**config.mk**
```make
export PLATFORM = asap7
export DESIGN_NAME = ifu_fetch_flat
export DESIGN_NICKNAME = d
export VERILOG_FILES = /design/src/rtl/ifu_fetch_if.sv /design/src/rtl/ifu_fetch.sv /design/src/flat_wrapper.sv
export SDC_FILE = /design/constraint.sdc
export NUM_CORES = 1
export LEC_CHECK = 0
export BUFFER_PORTS_ARGS = -buffer_cell BUFx4_ASAP7_75t_R
export CAP_MARGIN = 20
export CORE_MARGIN = 1.2
export CORE_UTILIZATION = 58
export CORNER = BC
export CTS_CLUSTER_DIAMETER = 25
export DETAILED_ROUTE_END_ITERATION = 10
export GPL_TIMING_DRIVEN = 0
export HOLD_SLACK_MARGIN = 2.0
export PLACE_DENSITY_LB_ADDON = 0.15
export SYNTH_ARGS = -nofsm -noshare
export SYNTH_HDL_FRONTEND = slang
export SYNTH_SLANG_ARGS = --single-unit
```
**constraint.sdc**
```tcl
# times in ps, capacitances in fF
create_clock -name clk -period 235 [get_ports clk]
set_input_delay 11.75 -clock clk [delete_from_list [all_inputs] [get_ports clk]]
set_output_delay 11.75 -clock clk [all_outputs]
set_load 1 [all_outputs]
```
**src/rtl/ifu_fetch_if.sv**
```systemverilog
// Fetch-stage bundle: instruction-memory request/response, redirect from
// execute, and the valid/ready hand-off to decode.
interface ifu_fetch_if #(
    parameter int XLEN = 32
);
    logic            imem_req_valid;
    logic            imem_req_ready;
    logic [XLEN-1:0] imem_req_addr;
    logic            imem_rsp_valid;
    logic [XLEN-1:0] imem_rsp_data;
    logic            redirect_valid;
    logic [XLEN-1:0] redirect_pc;
    logic            id_ready;
    logic            if_valid;
    logic [XLEN-1:0] instruction;
    logic [XLEN-1:0] pc_out;

    modport master (
        output imem_req_valid, imem_req_addr, if_valid, instruction, pc_out,
        input  imem_req_ready, imem_rsp_valid, imem_rsp_data,
               redirect_valid, redirect_pc, id_ready
    );

    modport slave (
        input  imem_req_valid, imem_req_addr, if_valid, instruction, pc_out,
        output imem_req_ready, imem_rsp_valid, imem_rsp_data,
               redirect_valid, redirect_pc, id_ready
    );
endinterface

```
**src/rtl/ifu_fetch.sv**
```systemverilog
// Instruction fetch: sequential PC generation, credit-limited memory requests,
// in-order response buffer with PCs, and redirect flush/discard.
module ifu_fetch #(
    parameter int              XLEN      = 32,
    parameter logic [XLEN-1:0] RESET_PC  = '0,
    parameter int              BUF_DEPTH = 2
) (
    input logic         clk,
    input logic         rst,
    ifu_fetch_if.master bus
);
    localparam int PW = $clog2(BUF_DEPTH);
    localparam int CW = $clog2(BUF_DEPTH + 1);

    logic [XLEN-1:0] fetch_pc_q, fetch_pc_d;
    logic [XLEN-1:0] rsp_pc_q, rsp_pc_d;
    logic [CW-1:0]   outst_q, outst_d;
    logic [CW-1:0]   discard_q, discard_d;
    logic [CW-1:0]   count_q, count_d;
    logic [PW-1:0]   rd_ptr_q, rd_ptr_d;
    logic [PW-1:0]   wr_ptr_q, wr_ptr_d;
    logic [XLEN-1:0] instr_buf_q [BUF_DEPTH];
    logic [XLEN-1:0] instr_buf_d [BUF_DEPTH];
    logic [XLEN-1:0] pc_buf_q    [BUF_DEPTH];
    logic [XLEN-1:0] pc_buf_d    [BUF_DEPTH];

    logic [CW:0]     credit_used;
    logic            req_valid, if_valid, buf_nonempty;
    logic            req_fire, rsp_take, push, pop;
    logic [XLEN-1:0] redirect_tgt;
    logic            unused_redirect_lo;

    assign unused_redirect_lo = ^bus.redirect_pc[1:0];
    assign redirect_tgt       = {bus.redirect_pc[XLEN-1:2], 2'b00};

    // Buffered entries plus in-flight requests never exceed the buffer, so
    // every response always has a slot waiting for it.
    assign credit_used  = {1'b0, count_q} + {1'b0, outst_q};
    assign buf_nonempty = (count_q != '0);
    assign req_valid    = !rst && !bus.redirect_valid && (credit_used < (CW+1)'(BUF_DEPTH));
    assign if_valid     = !rst && buf_nonempty && !bus.redirect_valid;

    assign bus.imem_req_valid = req_valid;
    assign bus.imem_req_addr  = fetch_pc_q;
    assign bus.if_valid       = if_valid;
    assign bus.instruction    = buf_nonempty ? instr_buf_q[rd_ptr_q] : '0;
    assign bus.pc_out         = buf_nonempty ? pc_buf_q[rd_ptr_q] : '0;

    assign req_fire = req_valid && bus.imem_req_ready;
    assign rsp_take = bus.imem_rsp_valid && (outst_q != '0);
    assign pop      = if_valid && bus.id_ready;

    always_comb begin
        fetch_pc_d  = fetch_pc_q;
        rsp_pc_d    = rsp_pc_q;
        outst_d     = outst_q;
        discard_d   = discard_q;
        count_d     = count_q;
        rd_ptr_d    = rd_ptr_q;
        wr_ptr_d    = wr_ptr_q;
        instr_buf_d = instr_buf_q;
        pc_buf_d    = pc_buf_q;
        push        = 1'b0;

        if (bus.redirect_valid) begin
            fetch_pc_d = redirect_tgt;
            rsp_pc_d   = redirect_tgt;
            outst_d    = outst_q - CW'(rsp_take);
            // Every response still in flight is stale; pending discards are a
            // subset of outstanding, so the new discard count is just outst_d.
            discard_d  = outst_q - CW'(rsp_take);
            count_d    = '0;
            rd_ptr_d   = '0;
            wr_ptr_d   = '0;
        end else begin
            if (req_fire)
                fetch_pc_d = fetch_pc_q + XLEN'(4);
            outst_d = outst_q + CW'(req_fire) - CW'(rsp_take);
            if (rsp_take) begin
                if (discard_q != '0) discard_d = discard_q - CW'(1);
                else                 push      = 1'b1;
            end
            if (push) begin
                instr_buf_d[wr_ptr_q] = bus.imem_rsp_data;
                pc_buf_d[wr_ptr_q]    = rsp_pc_q;
                wr_ptr_d              = wr_ptr_q + PW'(1);
                rsp_pc_d              = rsp_pc_q + XLEN'(4);
            end
            if (pop)
                rd_ptr_d = rd_ptr_q + PW'(1);
            count_d = count_q + CW'(push) - CW'(pop);
        end
    end

    always_ff @(posedge clk) begin
        if (rst) begin
            fetch_pc_q <= RESET_PC;
            rsp_pc_q   <= RESET_PC;
            outst_q    <= '0;
            discard_q  <= '0;
            count_q    <= '0;
            rd_ptr_q   <= '0;
            wr_ptr_q   <= '0;
            for (int i = 0; i < BUF_DEPTH; i++) begin
                instr_buf_q[i] <= '0;
                pc_buf_q[i]    <= '0;
            end
        end else begin
            fetch_pc_q  <= fetch_pc_d;
            rsp_pc_q    <= rsp_pc_d;
            outst_q     <= outst_d;
            discard_q   <= discard_d;
            count_q     <= count_d;
            rd_ptr_q    <= rd_ptr_d;
            wr_ptr_q    <= wr_ptr_d;
            instr_buf_q <= instr_buf_d;
            pc_buf_q    <= pc_buf_d;
        end
    end
endmodule

```
**src/flat_wrapper.sv**
```systemverilog
// flat-port wrapper written by rule: the top's interface ports become plain ports
module ifu_fetch_flat 
#(
    parameter int              XLEN      = 32,
    parameter logic [XLEN-1:0] RESET_PC  = '0,
    parameter int              BUF_DEPTH = 2
)
  (clk, rst, bus_imem_req_valid, bus_imem_req_addr, bus_if_valid, bus_instruction, bus_pc_out, bus_imem_req_ready, bus_imem_rsp_valid, bus_imem_rsp_data, bus_redirect_valid, bus_redirect_pc, bus_id_ready);
  ifu_fetch_if #(.XLEN(XLEN)) bus_i ();
  input logic clk;
  input logic rst;
  output wire logic [$bits(bus_i.imem_req_valid)-1:0] bus_imem_req_valid;
  output wire logic [$bits(bus_i.imem_req_addr)-1:0] bus_imem_req_addr;
  output wire logic [$bits(bus_i.if_valid)-1:0] bus_if_valid;
  output wire logic [$bits(bus_i.instruction)-1:0] bus_instruction;
  output wire logic [$bits(bus_i.pc_out)-1:0] bus_pc_out;
  input wire logic [$bits(bus_i.imem_req_ready)-1:0] bus_imem_req_ready;
  input wire logic [$bits(bus_i.imem_rsp_valid)-1:0] bus_imem_rsp_valid;
  input wire logic [$bits(bus_i.imem_rsp_data)-1:0] bus_imem_rsp_data;
  input wire logic [$bits(bus_i.redirect_valid)-1:0] bus_redirect_valid;
  input wire logic [$bits(bus_i.redirect_pc)-1:0] bus_redirect_pc;
  input wire logic [$bits(bus_i.id_ready)-1:0] bus_id_ready;
  assign bus_imem_req_valid = bus_i.imem_req_valid;
  assign bus_imem_req_addr = bus_i.imem_req_addr;
  assign bus_if_valid = bus_i.if_valid;
  assign bus_instruction = bus_i.instruction;
  assign bus_pc_out = bus_i.pc_out;
  assign bus_i.imem_req_ready = bus_imem_req_ready;
  assign bus_i.imem_rsp_valid = bus_imem_rsp_valid;
  assign bus_i.imem_rsp_data = bus_imem_rsp_data;
  assign bus_i.redirect_valid = bus_redirect_valid;
  assign bus_i.redirect_pc = bus_redirect_pc;
  assign bus_i.id_ready = bus_id_ready;
  ifu_fetch #(.XLEN(XLEN), .RESET_PC(RESET_PC), .BUF_DEPTH(BUF_DEPTH)) u_core (.clk(clk), .rst(rst), .bus(bus_i));
endmodule
```
=== Word-level counts from Yosys, hierarchy flattened ===
Index checks and enable logic that the tools add are counted.

* Bits in registers: 200
* Input port bits: 70
* Output and inout bits: 98
* Word-level logic and storage cells: 74

* $add $sub $neg: 11
* Magnitude comparators: 4
* Muxes and demuxes: 23
* Bitwise gates (word level): 3
* Reductions and logical operators: 20

{| class="wikitable"
|+ Operators with widths
! operator !! count
|-
| 32-bit two-way mux || 13
|-
| 64-bit bitwise mux || 2
|-
| 32-bit by 3-bit adder with 32-bit output, second input constant || 2
|-
| 32-bit demux with 1-bit select || 1
|-
| 2-bit nonzero test || 7
|-
| 1-bit logical AND || 8
|-
| 2-bit two-way mux || 4
|-
| 2-bit by 1-bit subtractor with 2-bit output || 3
|-
| 2-bit by 1-bit adder with 2-bit output || 2
|-
| 2-bit >= comparator, second input constant || 2
|-
| 1-bit NOT with 2-bit output || 2
|-
| 2-bit AND reduction || 2
|-
| 2-bit by 2-bit adder with 3-bit output || 1
|-
| 3-bit by 2-bit < comparator with 1-bit output, second input constant || 1
|-
| 1-bit two-way mux || 3
|-
| 1-bit adder, second input constant || 2
|-
| 1-bit zero test || 2
|-
| 2-bit by 1-bit < comparator with 1-bit output, second input constant || 1
|-
| 2-bit OR reduction || 1
|-
| 2-bit by 1-bit subtractor with 2-bit output, second input constant || 1
|-
| 1-bit NOT || 1
|}

=== Longest topological paths before layout ===
Gate-level depths: netlist of run 1.

* Depth in word-level cells: 7
* Gate-level depth with buffers: 9
* Depth with buffers taken out: 5

=== Worst setup path before layout of run 1 ===
Ideal clock, no wire load.

* Path type: register to register
* Start: register u_core.fetch_pc_q[3], in the netlist u_core.bus.imem_req_addr[3]
* End: register u_core.fetch_pc_q[31], in the netlist u_core.bus.imem_req_addr[31]
* Setup time: 9.2 ps
* Data arrival time: 214.0 ps
* Data required time: 225.8 ps
* Path slack: 11.9 ps
* Cell stages (with the launch flop): 8
* Buffers on the path: 2
* Period minus slack after synthesis: 223.1 ps
* Cells stage by stage: DFFHQNx1 > OR5x1 > BUFx6f > OR3x1 > BUFx6f > OR5x1 > OR4x1 > AO32x1

* Cells in the longest elaborated chain, start to end: 3

{| class="wikitable"
|+ Ends and longest elaborated chain
! element !! RTL line !! text
|-
| start, declared || ifu_fetch.sv:15 || <nowiki>logic [XLEN-1:0] fetch_pc_q, fetch_pc_d;</nowiki>
|-
| start signal, assigned || ifu_fetch.sv:109 || <nowiki>fetch_pc_q <= fetch_pc_d;</nowiki>
|-
| 32-bit by 3-bit adder with 32-bit output || ifu_fetch.sv:77 || <nowiki>fetch_pc_d = fetch_pc_q + XLEN'(4);</nowiki>
|-
| 32-bit two-way mux || ifu_fetch.sv:76 || <nowiki>if (req_fire)</nowiki>
|-
| 32-bit two-way mux || ifu_fetch.sv:65 || <nowiki>if (bus.redirect_valid) begin</nowiki>
|}

No other way between the ends. The select of a mux whose other input is x is not followed.
A chain may end at the register's enable or synchronous reset.

=== Worst setup path after layout of run 1 ===
* Start: register u_core.fetch_pc_q[5], in the netlist u_core.bus.imem_req_addr[5]
* End: register u_core.fetch_pc_q[31], in the netlist u_core.bus.imem_req_addr[31]

The elaborated chain is that of the path after synthesis.

==> metrics.md, run 1 <==
| Metric | Value |
|---|---|
| Period utilisation layout | 0.982 |
| Worst Hold Class | in2reg |
| Root Buffer | BUFx4 |
| Pre-CTS WS | -15.1 ps |
| Aggregate global routing overflow | 0 |
| Yosys top cell area share | 0.385 |
| Clock Latency Late Sink | roughly 65 ps |
| Num ports | 168 |
| Post-synthesis cell type count | 38 |
| Routed len/inst | roughly 2.3 µm |
| Die Footprint | between 300 and 400 µm² |
| Critical Path AT | between 200 and 300 ps |
| Synth top area cells | DFFHQNx1 (38%), OA211x2 (16%), NAND2x1 (11%), BUFx2 (4.4%), INVx1 (4.1%) |
| Async SR Flop Fraction | 0 |
| Final setup violation count | 0 |
| CP required | ~300 ps |
| Slowest Stage Delay on Critical Path | approximately 46 ps |
| Share of cells above drive strength 1 | 0.522 |
| Setup crit start kind | register |
| Slew at the pin closest to its max-slew limit | 54.2 ps |
| Clock skew | 4.94 ps |
| Fin crit period | 231 ps |
| GP Congestion | between 0.5 and 0.6 |
| Register area | roughly 56 µm² |
| Syn Area/Cell | 0.125 µm² |
| Cell total after placement | between 1000 and 1500 |
| Mapped cell area | 146 µm² |
| Max Slew Vio Count | 0 |
| Setup TNS | 0 ps |
| Tot Pwr | about 2.8 mW |
| Final net count | around 1600 |
| Aggregate global-route resource usage | 0.133 |
| DR pass1 iterations | 4 |
| Kind of critical path | reg2reg |
| Maximum fanout along the worst path | 8 |
| Area of the multi-input gates | about 77 µm² |
| Post-route cell area | around 190 µm² |
| Final Util | 0.759 |
| Clock Path Buffers | 2 |
| Cell count after synthesis | roughly 1200 |
| Cell Rows | 58 |
| Headroom to the max-slew limit | 0.831 |
| Die Wd | between 15 and 20 µm |
| Part of the Yosys area used for sequential elements | 0.385 |
| WL final | roughly 3800 µm |
| Area growth syn-to-layout | 28.7% |
| Largest net degree at the start of global routing | 20 |
| Synth cell count leaders | OA211x2 (198), DFFHQNx1 (192), NAND2x1 (175), INVx1 (136), BUFx2 (87) |
| Synth warn | 1 |
| Status | finished, final reports clean |
| Chip height | around 18 µm |
| Slowest-stage cell, CP | DFFHQNx1 |
| Clk slew on worst S/H paths | about 17 ps |
| CP Cell Sequence | OR5x1, BUFx6f, OR3x1, BUFx6f, OR5x1, OR4x1, AO32x1 |
| Finished Layout Cells | about 1700 |
| Fillers | 1195 |
| Yosys top cell by area | DFFHQNx1 |
| CTS Buf Count | 17 |
| VDD IR max | between 7 and 8 mV |
| Global-route wire length before repair | approximately 6000 µm |
| Hold Violations, Final | 0 |
| Diodes inserted | 0 |
| Setup ws final | just over 4 ps |
| Area post-placement | 165 µm² |
| Vias | about 13000 |
| Post-DP HPWL | between 2000 and 3000 µm |
| CTS H-tree lvls | 4 |
| Starting DRC count in detailed routing | roughly 330 |
| WHS | 3.44 ps |
| CTS tree | done |
| Synthesized flop and latch total | 192 |
| CTS Sinks | 192 |
| CP Capture Type | register |
| Fmax | roughly 4300 MHz |
| Routed vias/inst | roughly 7.6 |
| Max-Cap Viols | 0 |
| Detail Route Antenna Nets | 0 |
| Top_reg_cell synth | DFFHQNx1 |
| P_leak | 128 nW |
| Vias in the first global route | approximately 11000 |
| Core box area | ~250 µm² |
| Initial core utilization | 0.590 |
| Count leader, synth | OA211x2 |
| DRC viols | 0 |
| PwrDens | 14900 nW/µm² |
| IO buf count | between 150 and 200 |
path summary, 6_finish.rpt:
kind / from / end / slack [ps] / cells past startpoint
max reg2reg: u_core.bus.imem_req_addr[5] / u_core.bus.imem_req_addr[31] / 4 / 7
max: u_core.bus.imem_req_addr[5] / u_core.bus.imem_req_addr[31] / 4 / 7
min: bus_redirect_pc[22] / u_core.bus.imem_req_addr[22] / 3 / 5
min reg2reg: u_core.rsp_pc_q[23] / u_core.rsp_pc_q[23] / 48 / 1
what timing repair did:
action                     CTS  global route
setup buffers                0             8
resized for setup            7            15
setup endpoints to repair  174           130
hold buffers               190             1
pin swaps                    0             2
hold endpoints to repair   130             1
layout by cell type (no fill, tap or decap), drive strengths merged:
cell / n
AO21: 27
XNOR2: 15
AO32: 17
AOI221: 1
CKINVDC: 6
NOR2: 33
AO31: 2
OR2: 42
AND2: 21
AO222: 1
AND4: 10
AO221: 5
NAND2: 175
INV: 142
AOI21: 12
NOR3: 3
OA22: 1
OR5: 10
AOI211: 5
OAI22: 1
XOR2: 1
OR4: 23
BUF: 473
OA211: 198
AO211: 1
AND3: 23
DFFHQN: 192
AND5: 5
NAND3: 1
OAI21: 14
OR3: 45
OA21: 32
TIELO: 4
AO22: 12
power breakdown:
part	switching [mW]	internal (mW)	total (mW)
Sequential	0.0373	1.27	1.31
Clock	0.558	0.574	1.13
Combinational	0.155	0.196	0.352
final cells by class:
| cell class | instances | share of cell area |
|---|---|---|
| Inverter | 136 | 0.0317 |
| Buffer | 96 | 0.0400 |
| Clock inverter | 12 | 0.0146 |
| Clock buffer | 20 | 0.0230 |
| Sequential cell | 192 | 0.299 |
| Tap cell | 116 | 0.0181 |
| Timing Repair Buffer | 357 | 0.164 |
| Multi-Input combinational cell | 736 | 0.409 |
| Tie cell | 4 | 0.000934 |
flip-flops by register name, indices dropped and copies added (netlist names):
register                  count
u_core.pc_buf_q              60
u_core.wr_ptr_q               1
u_core.count_q                2
u_core.bus.imem_req_addr     30
u_core.instr_buf_q           64
u_core.discard_q              2
u_core.rsp_pc_q              30
u_core.rd_ptr_q               1
u_core.outst_q                2
per-layer routing:
metal | global-route usage | wire length [µm] | up-vias
M1 | - | - | 4796
M2 | 0.318 | 1350 | 6639
M3 | 0.267 | 1840 | 1053
M4 | 0.0308 | 497 | 137
M5 | 0.0306 | 122 | 2
M6 | 0 | 0 | 0
M7 | 0 | 0 | -
cell families (layout without fill, tap and decap cells):
| kind of cell | Yosys count | in the layout | share of synthesized area |
|---|---|---|---|
| other cells | 1 | 4 | 0.000300 |
| buf+inv | 232 | 621 | 0.0906 |
| xor+xnor | 16 | 16 | 0.0176 |
| compound gates | 329 | 329 | 0.263 |
| simple gates | 391 | 391 | 0.244 |
| flops | 192 | 192 | 0.385 |
critical path, delay by kind of cell, from the launching register on:
kind / cells / cell delay (ps)
flip-flops: 1 / 46
AND/OR/NAND/NOR: 4 / 126
AO/OA/AOI/OAI: 1 / 21
buffers and inverters: 2 / 32
No activity file was read; power rests on OpenSTA's default activity.
==> run 2, diff against run 1 <==
--- a/config.mk
+++ b/config.mk
@@ -5,6 +5,7 @@
 export SDC_FILE = /design/constraint.sdc
 export NUM_CORES = 1
 export LEC_CHECK = 0
+export ABC_CLOCK_PERIOD_IN_PS = 235
 export BUFFER_PORTS_ARGS = -buffer_cell BUFx4_ASAP7_75t_R
 export CAP_MARGIN = 20
 export CORE_MARGIN = 1.2
@@ -14,6 +15,7 @@
 export DETAILED_ROUTE_END_ITERATION = 10
 export GPL_TIMING_DRIVEN = 0
 export HOLD_SLACK_MARGIN = 2.0
+export MAX_ROUTING_LAYER = M5
 export PLACE_DENSITY_LB_ADDON = 0.15
 export SYNTH_ARGS = -nofsm -noshare
 export SYNTH_HDL_FRONTEND = slang
==> run 2 against run 1 <==
Net effect: core utilization hardly changed; via count grew 0.15%; sequential power barely moved; critical path depth decreased by 1; combinational power is essentially flat; critical path type unchanged; largest cell class unchanged.
==> metrics.md, run 2 (synthesized netlist as in run 1, its figures left out) <==
| Metric | Value |
|---|---|
| Tot Pwr | 2.79 mW (about the same) |
| Max-Cap Viols | 0 (unchanged) |
| P_leak | 128 nW (about the same) |
| DRC viols | 0 (unchanged) |
| Most frequent cells in the layout | BUFx2 (269), OA211x2 (198), DFFHQNx1 (189) |
| Worst path top cell family by delay | compound AO/OA/AOI/OAI gates |
| Post-route cell area | 187 µm² (about the same) |
| Diodes inserted | 0 (unchanged) |
| Hold Crit Start | bus_redirect_pc[16] |
| WL final | 3810 µm (about the same) |
| CTS tree | done |
| Hold Violations, Final | 0 (unchanged) |
| Unrepaired setup endpoints after global routing | no |
| Detail Route Antenna Nets | 0 (unchanged) |
| Num ports | 168 (unchanged) |
| Kind of critical path | reg2reg |
| Max Slew Vio Count | 0 (unchanged) |
| Finished Layout Cells | 1670 (+0.060%) |
| Cell total after placement | 1438 (unchanged) |
| Worst Hold Class | in2reg |
| Top flop regs | u_core.instr_buf_q x64, u_core.pc_buf_q x60 |
| Most flops, register | u_core.instr_buf_q |
| Vias in the first global route | 11300 (-0.19%) |
| Routed len/inst | 2.28 µm (-0.11%) |
| IO buf count | 158 (unchanged) |
| Fillers | 1192 (-0.25%) |
| Commonest non-fill, non-tap cell in the layout | BUFx2 |
| Wire length on M4 | 443 µm (-11%) |
| Post-DP HPWL | 2650 µm (unchanged) |
| Maximum fanout along the worst path | 10 (+2) |
| DR pass1 iterations | 4 (unchanged) |
| Register-to-register setup slack | 3 ps (about the same) |
| CTS Sinks | 192 (unchanged) |
| Aggregate global-route resource usage | 0.173 (+0.0401) |
| DRT M2 WL | 1410 µm (+4.5%) |
| Critical Path AT | 284 ps (-11 ps) |
| Initial core utilization | 0.590 (unchanged) |
| Worst reg2reg path depth | 6 (-1) |
| Reg-to-reg critical path startpoint | u_core.outst_q[1] |
| Clock Path Buffers | 2 (unchanged) |
| PwrDens | 14900 nW/µm² (about the same) |
| Vias | 12600 (+0.15%) |
| Setup crit start kind | register |
| Chip height | 18.2 µm (unchanged) |
| Root Buffer | BUFx4 |
| Headroom to the max-slew limit | 0.834 (+0.00318) |
| CP Capture Type | register |
| Largest net degree at the start of global routing | 20 (unchanged) |
| Slew at the pin closest to its max-slew limit | 53.2 ps (-1.02 ps) |
| Hold Path Sink | u_core.bus.imem_req_addr[16] |
| Final Util | 0.759 (about the same) |
| Global-route wire length before repair | 5860 µm (about the same) |
| Slowest-stage cell, CP | DFFHQNx1 |
| Routed vias/inst | 7.57 (about the same) |
| Clk slew on worst S/H paths | 17 ps (about the same) |
| Fmax | 4310 MHz (-0.53%) |
| CTS H-tree lvls | 4 (unchanged) |
| Cell Rows | 58 (unchanged) |
| Slowest Stage Delay on Critical Path | 54 ps (+8 ps) |
| Core box area | 247 µm² (unchanged) |
| DR WL M3 | 1840 µm (-0.16%) |
| Clock skew | 5.18 ps (+0.235 ps) |
| Status | finished, final reports clean |
| Aggregate global routing overflow | 0 (unchanged) |
| Area growth syn-to-layout | 28.8% (about the same) |
| Share of cells above drive strength 1 | 0.523 (about the same) |
| CP Cell Sequence | OA211x2, AND3x1, BUFx2, OA21x2, AO21x1, AOI21x1 |
| Die Wd | 18.2 µm (unchanged) |
| R2r endpoint | u_core.bus.imem_req_addr[25] |
| Die Footprint | 333 µm² (unchanged) |
| Area post-placement | 165 µm² (unchanged) |
| Starting DRC count in detailed routing | 308 (-6.1%) |
| VDD IR max | 7.16 mV (-1.4%) |
| CP Buf/Inv Count | 1 (-1) |
| Period utilisation layout | 0.988 (+0.00524) |
| CTS Buf Count | 17 (unchanged) |
| GP Congestion | 0.632 (+9.3%) |
| Fin crit period | 232 ps (+1.23 ps) |
| Clock Latency Late Sink | 65 ps (about the same) |
| Hold depth | 5 (unchanged) |
| Number of flip-flops in the largest register | 64 (unchanged) |
| Final net count | 1611 (+0.062%) |
| CP required | 287 ps (-12 ps) |
| Final setup violation count | 0 (unchanged) |
==> run 2: routing by layer <==
layer / share of wire / GRT usage
M7: 0 / -
M6: 0 / -
M5: 0.030 / 0.0306
M4: 0.12 / 0.0290
M3: 0.48 / 0.266
M2: 0.37 / 0.321
==> run 2: worst max path at each step <==
stage | slack (ps) | startpoint | to | cells past startpoint
CTS | 0.3 | u_core.rd_ptr_q | bus_pc_out[30] | 5
global placement | -16 | u_core.outst_q[0] | u_core.pc_buf_q[45] | 6
detailed placement | -15 | u_core.outst_q[0] | u_core.pc_buf_q[41] | 6
global route | 0.09 | u_core.discard_q[0] | u_core.instr_buf_q[20] | 7
finish | 3 | u_core.outst_q[1] | u_core.bus.imem_req_addr[25] | 6
floorplan | 12 | u_core.bus.imem_req_addr[3] | u_core.bus.imem_req_addr[31] | 7
==> run 2: worst reg2reg max path, stage delays in order, from the launching register on <==
cell	delay, ps
DFFHQNx1	54
OA211x2	43
AND3x1	32
BUFx2	38
OA21x2	25
AO21x1	17
AOI21x1	9
==> run 2: layout make-up <==
cell class	instances	area (µm²)	area share
buffer	96	7.49	0.0400
timing repair buffer	358	30.8	0.164
tie	4	0.175	0.000933
inverter	136	5.95	0.0317
multi-input combinational	736	76.6	0.408
clock buffer	20	4.32	0.0230
clock inverter	12	2.73	0.0145
sequential	192	56.0	0.299
tap	116	3.38	0.0180
==> run 2: metrics by stage <==
stage	setup WS, ps	hold WS [ps]	TNS [ps]
detailed placement	-15.2	34.6	-984
floorplan	11.9	14.8	0
global route	0.0935	2.69	0
CTS	0.349	2.76	0
global placement	-15.5	34.2	-915
finish	2.91	4.15	0
==> run 2: repair_timing <==
item,in CTS,in global routing
gates resized for setup,8,14
setup endpoints to repair,174,124
pin swaps,0,2
setup buffers,0,8
endpoints found under the hold margin,130,2
hold buffers,190,2
==> run 2: where the power goes <==
group	internal, mW	switching (mW)	total [mW]
registers	1.27	0.0373	1.31
logic	0.197	0.155	0.352
clock network	0.574	0.557	1.13
total	2.04	0.749	2.79
==> run 3, diff against run 2 <==
--- a/config.mk
+++ b/config.mk
@@ -16,7 +16,7 @@
 export GPL_TIMING_DRIVEN = 0
 export HOLD_SLACK_MARGIN = 2.0
 export MAX_ROUTING_LAYER = M5
-export PLACE_DENSITY_LB_ADDON = 0.15
+export PLACE_DENSITY = 0.94
 export SYNTH_ARGS = -nofsm -noshare
 export SYNTH_HDL_FRONTEND = slang
 export SYNTH_SLANG_ARGS = --single-unit
==> run 3 against run 2 <==
Net effect: clock-buffer cell count did not move; via count rose by 5.4%; worst hold slack worse by 0.38 ps; global-route usage rose by 1.5 points; combinational power up 2%; power down 0.80%; sequential power hardly changed; wire length is 9.1% higher; setup slack got worse by 0.76 ps; critical endpoint is now u_core.bus.imem_req_addr[31]; largest cell class unchanged.
==> metrics.md, run 3 (synthesized netlist as in run 1, its figures left out) <==
| Metric | Value |
|---|---|
| Routed vias/inst | 7.94 (+4.9%) |
| Die Footprint | 333 µm² (unchanged) |
| Top flop regs | u_core.instr_buf_q x64, u_core.pc_buf_q x60 |
| Root Buffer | BUFx4 |
| Kind of critical path | reg2reg |
| Number of flip-flops in the largest register | 64 (unchanged) |
| Max-Cap Viols | 0 (unchanged) |
| Clock share of power | 0.397 (-0.008) |
| VDD IR max | 7.98 mV (+11%) |
| Clock Latency Late Sink | 65 ps (about the same) |
| Most flops, register | u_core.instr_buf_q |
| Most frequent cells in the layout | BUFx2 (269), OA211x2 (198), DFFHQNx1 (188) |
| Area growth syn-to-layout | 29.5% |
| Initial core utilization | 0.590 (unchanged) |
| Share of cells above drive strength 1 | 0.526 (+0.00373) |
| Slew at the pin closest to its max-slew limit | 51.3 ps (-1.83 ps) |
| Sw Share | 0.273 (+0.00451) |
| Vias in the first global route | 12100 (+7.7%) |
| Largest net degree at the start of global routing | 20 (unchanged) |
| Clock Path Buffers | 2 (unchanged) |
| Global-route wire length before repair | 6350 µm (+8.3%) |
| Status | finished, final reports clean |
| Critical Path AT | 295 ps (+11 ps) |
| Maximum fanout along the worst path | 8 (-2) |
| CTS Sinks | 192 (unchanged) |
| CTS H-tree lvls | 4 (unchanged) |
| Routed len/inst | 2.48 µm (+8.6%) |
| Core box area | 247 µm² (unchanged) |
| Aggregate global routing overflow | 0 (unchanged) |
| P_leak | 129 nW (+0.87%) |
| Num ports | 168 (unchanged) |
| Combinational group share of total power | 0.130 (+0.004) |
| Detail Route Antenna Nets | 0 (unchanged) |
| Chip height | 18.2 µm (unchanged) |
| Int Power | 2.01 mW (-1.4%) |
| Period utilisation layout | 0.991 (+0.00323) |
| Post-DP HPWL | 2720 µm (+2.5%) |
| Clock skew | 4.75 ps (-0.432 ps) |
| Commonest non-fill, non-tap cell in the layout | BUFx2 |
| CTS Buf Count | 17 (unchanged) |
| Vias | 13300 (+5.4%) |
| Die Wd | 18.2 µm (unchanged) |
| Cell Rows | 58 (unchanged) |
| Diodes inserted | 0 (unchanged) |
| Clk slew on worst S/H paths | 16 ps (about the same) |
| Fin crit period | 233 ps (+0.758 ps) |
| Tot Pwr | 2.77 mW (-0.80%) |
| PwrDens | 14700 nW/µm² (-1.4%) |
| Flop pwr share | 0.473 (+0.005) |
| WHS | 3.77 ps (-0.376 ps) |
| CP required | 297 ps (+10 ps) |
| Net Sw Power | 0.756 mW (+0.86%) |
| Hold Violations, Final | 0 (unchanged) |
| Final net count | 1619 (+0.50%) |
| Final setup violation count | 0 (unchanged) |
| Fmax | 4290 MHz (-0.33%) |
| CP Capture Type | register |
| GP Congestion | 0.738 (+17%) |
| DR pass1 iterations | 4 (unchanged) |
| Starting DRC count in detailed routing | 335 (+8.8%) |
| Setup crit start kind | register |
| Max Slew Vio Count | 0 (unchanged) |
| WL final | 4160 µm (+9.1%) |
| Worst Hold Class | in2reg |
| DRC viols | 0 (unchanged) |
| Aggregate global-route resource usage | 0.188 (+0.0151) |
| IO buf count | 158 (unchanged) |
| Headroom to the max-slew limit | 0.840 (+0.00571) |
| CTS tree | done |
==> run 3: final cells by class <==
| cell class | count | area [µm²] |
|---|---|---|
| clock inverters | 12 | 3.18 |
| well taps | 116 | 3.38 |
| clock buffers | 20 | 4.07 |
| plain buffers | 96 | 7.57 |
| fillers | 878 | 58.3 |
| repair buffers | 366 | 31.6 |
| flip-flops and latches | 192 | 56.0 |
| inverters | 136 | 5.95 |
| multi-input cells | 736 | 76.7 |
| tie cells | 4 | 0.175 |
==> run 3: path summary, 6_finish.rpt <==
check	from	endpoint	slack (ps)	cells after the start
max	u_core.bus.imem_req_addr[2]	u_core.bus.imem_req_addr[31]	2	7
min	bus_redirect_valid	u_core.rsp_pc_q[27]	4	5
max reg2reg	u_core.bus.imem_req_addr[2]	u_core.bus.imem_req_addr[31]	2	7
min reg2reg	u_core.rsp_pc_q[23]	u_core.rsp_pc_q[23]	48	1
==> run 3: worst max-delay path: stages (launching register included) <==
cell and delay (ps):
DFFHQNx1 49, OR5x1 35, BUFx6f 17, OR3x1 22, BUFx6f 16, OR5x1 39
OR4x1 28, AO32x1 21
==> run 3: power groups by stage <==
stage          clock network (mW)  logic, mW  registers, mW
2_1_floorplan                   0      0.178           1.34
3_3_place_gp                    0      0.270           1.35
3_5_place_dp                    0      0.274           1.35
4_1_cts                      1.08      0.345           1.31
5_1_grt                      1.12      0.370           1.31
6_report                     1.10      0.360           1.31
==> run 3: through the flow <==
stage	std cells	util	TNS (ps)	worst slack [ps]	area [µm²]
after CTS	1666	0.757	0	0.230	187
after global routing	1678	0.764	-1.59	-0.742	189
after global placement	1438	0.669	-806	-15.5	165
after floorplan	1164	-	0	11.9	146
final	1678	0.764	0	2.16	189
after detailed placement	1438	0.669	-1055	-17.7	165
==> run 3: routing by layer <==
metal	GRT usage	wire, µm	up-vias	part of all wire
M6	-	0	0	0
M3	0.310	2120	1361	0.51
M2	0.309	1260	6947	0.30
M1	-	-	4814	-
M4	0.0379	608	206	0.15
M5	0.0429	168	0	0.040
M7	-	0	-	0
==> run 3: repair_timing <==
action | in CTS | in global routing
pin swaps | 0 | 1
hold buffers | 196 | 2
hold endpoints to repair | 130 | 2
gates resized for setup | 7 | 23
endpoints found under the setup margin | 150 | 137
setup buffers | 0 | 10
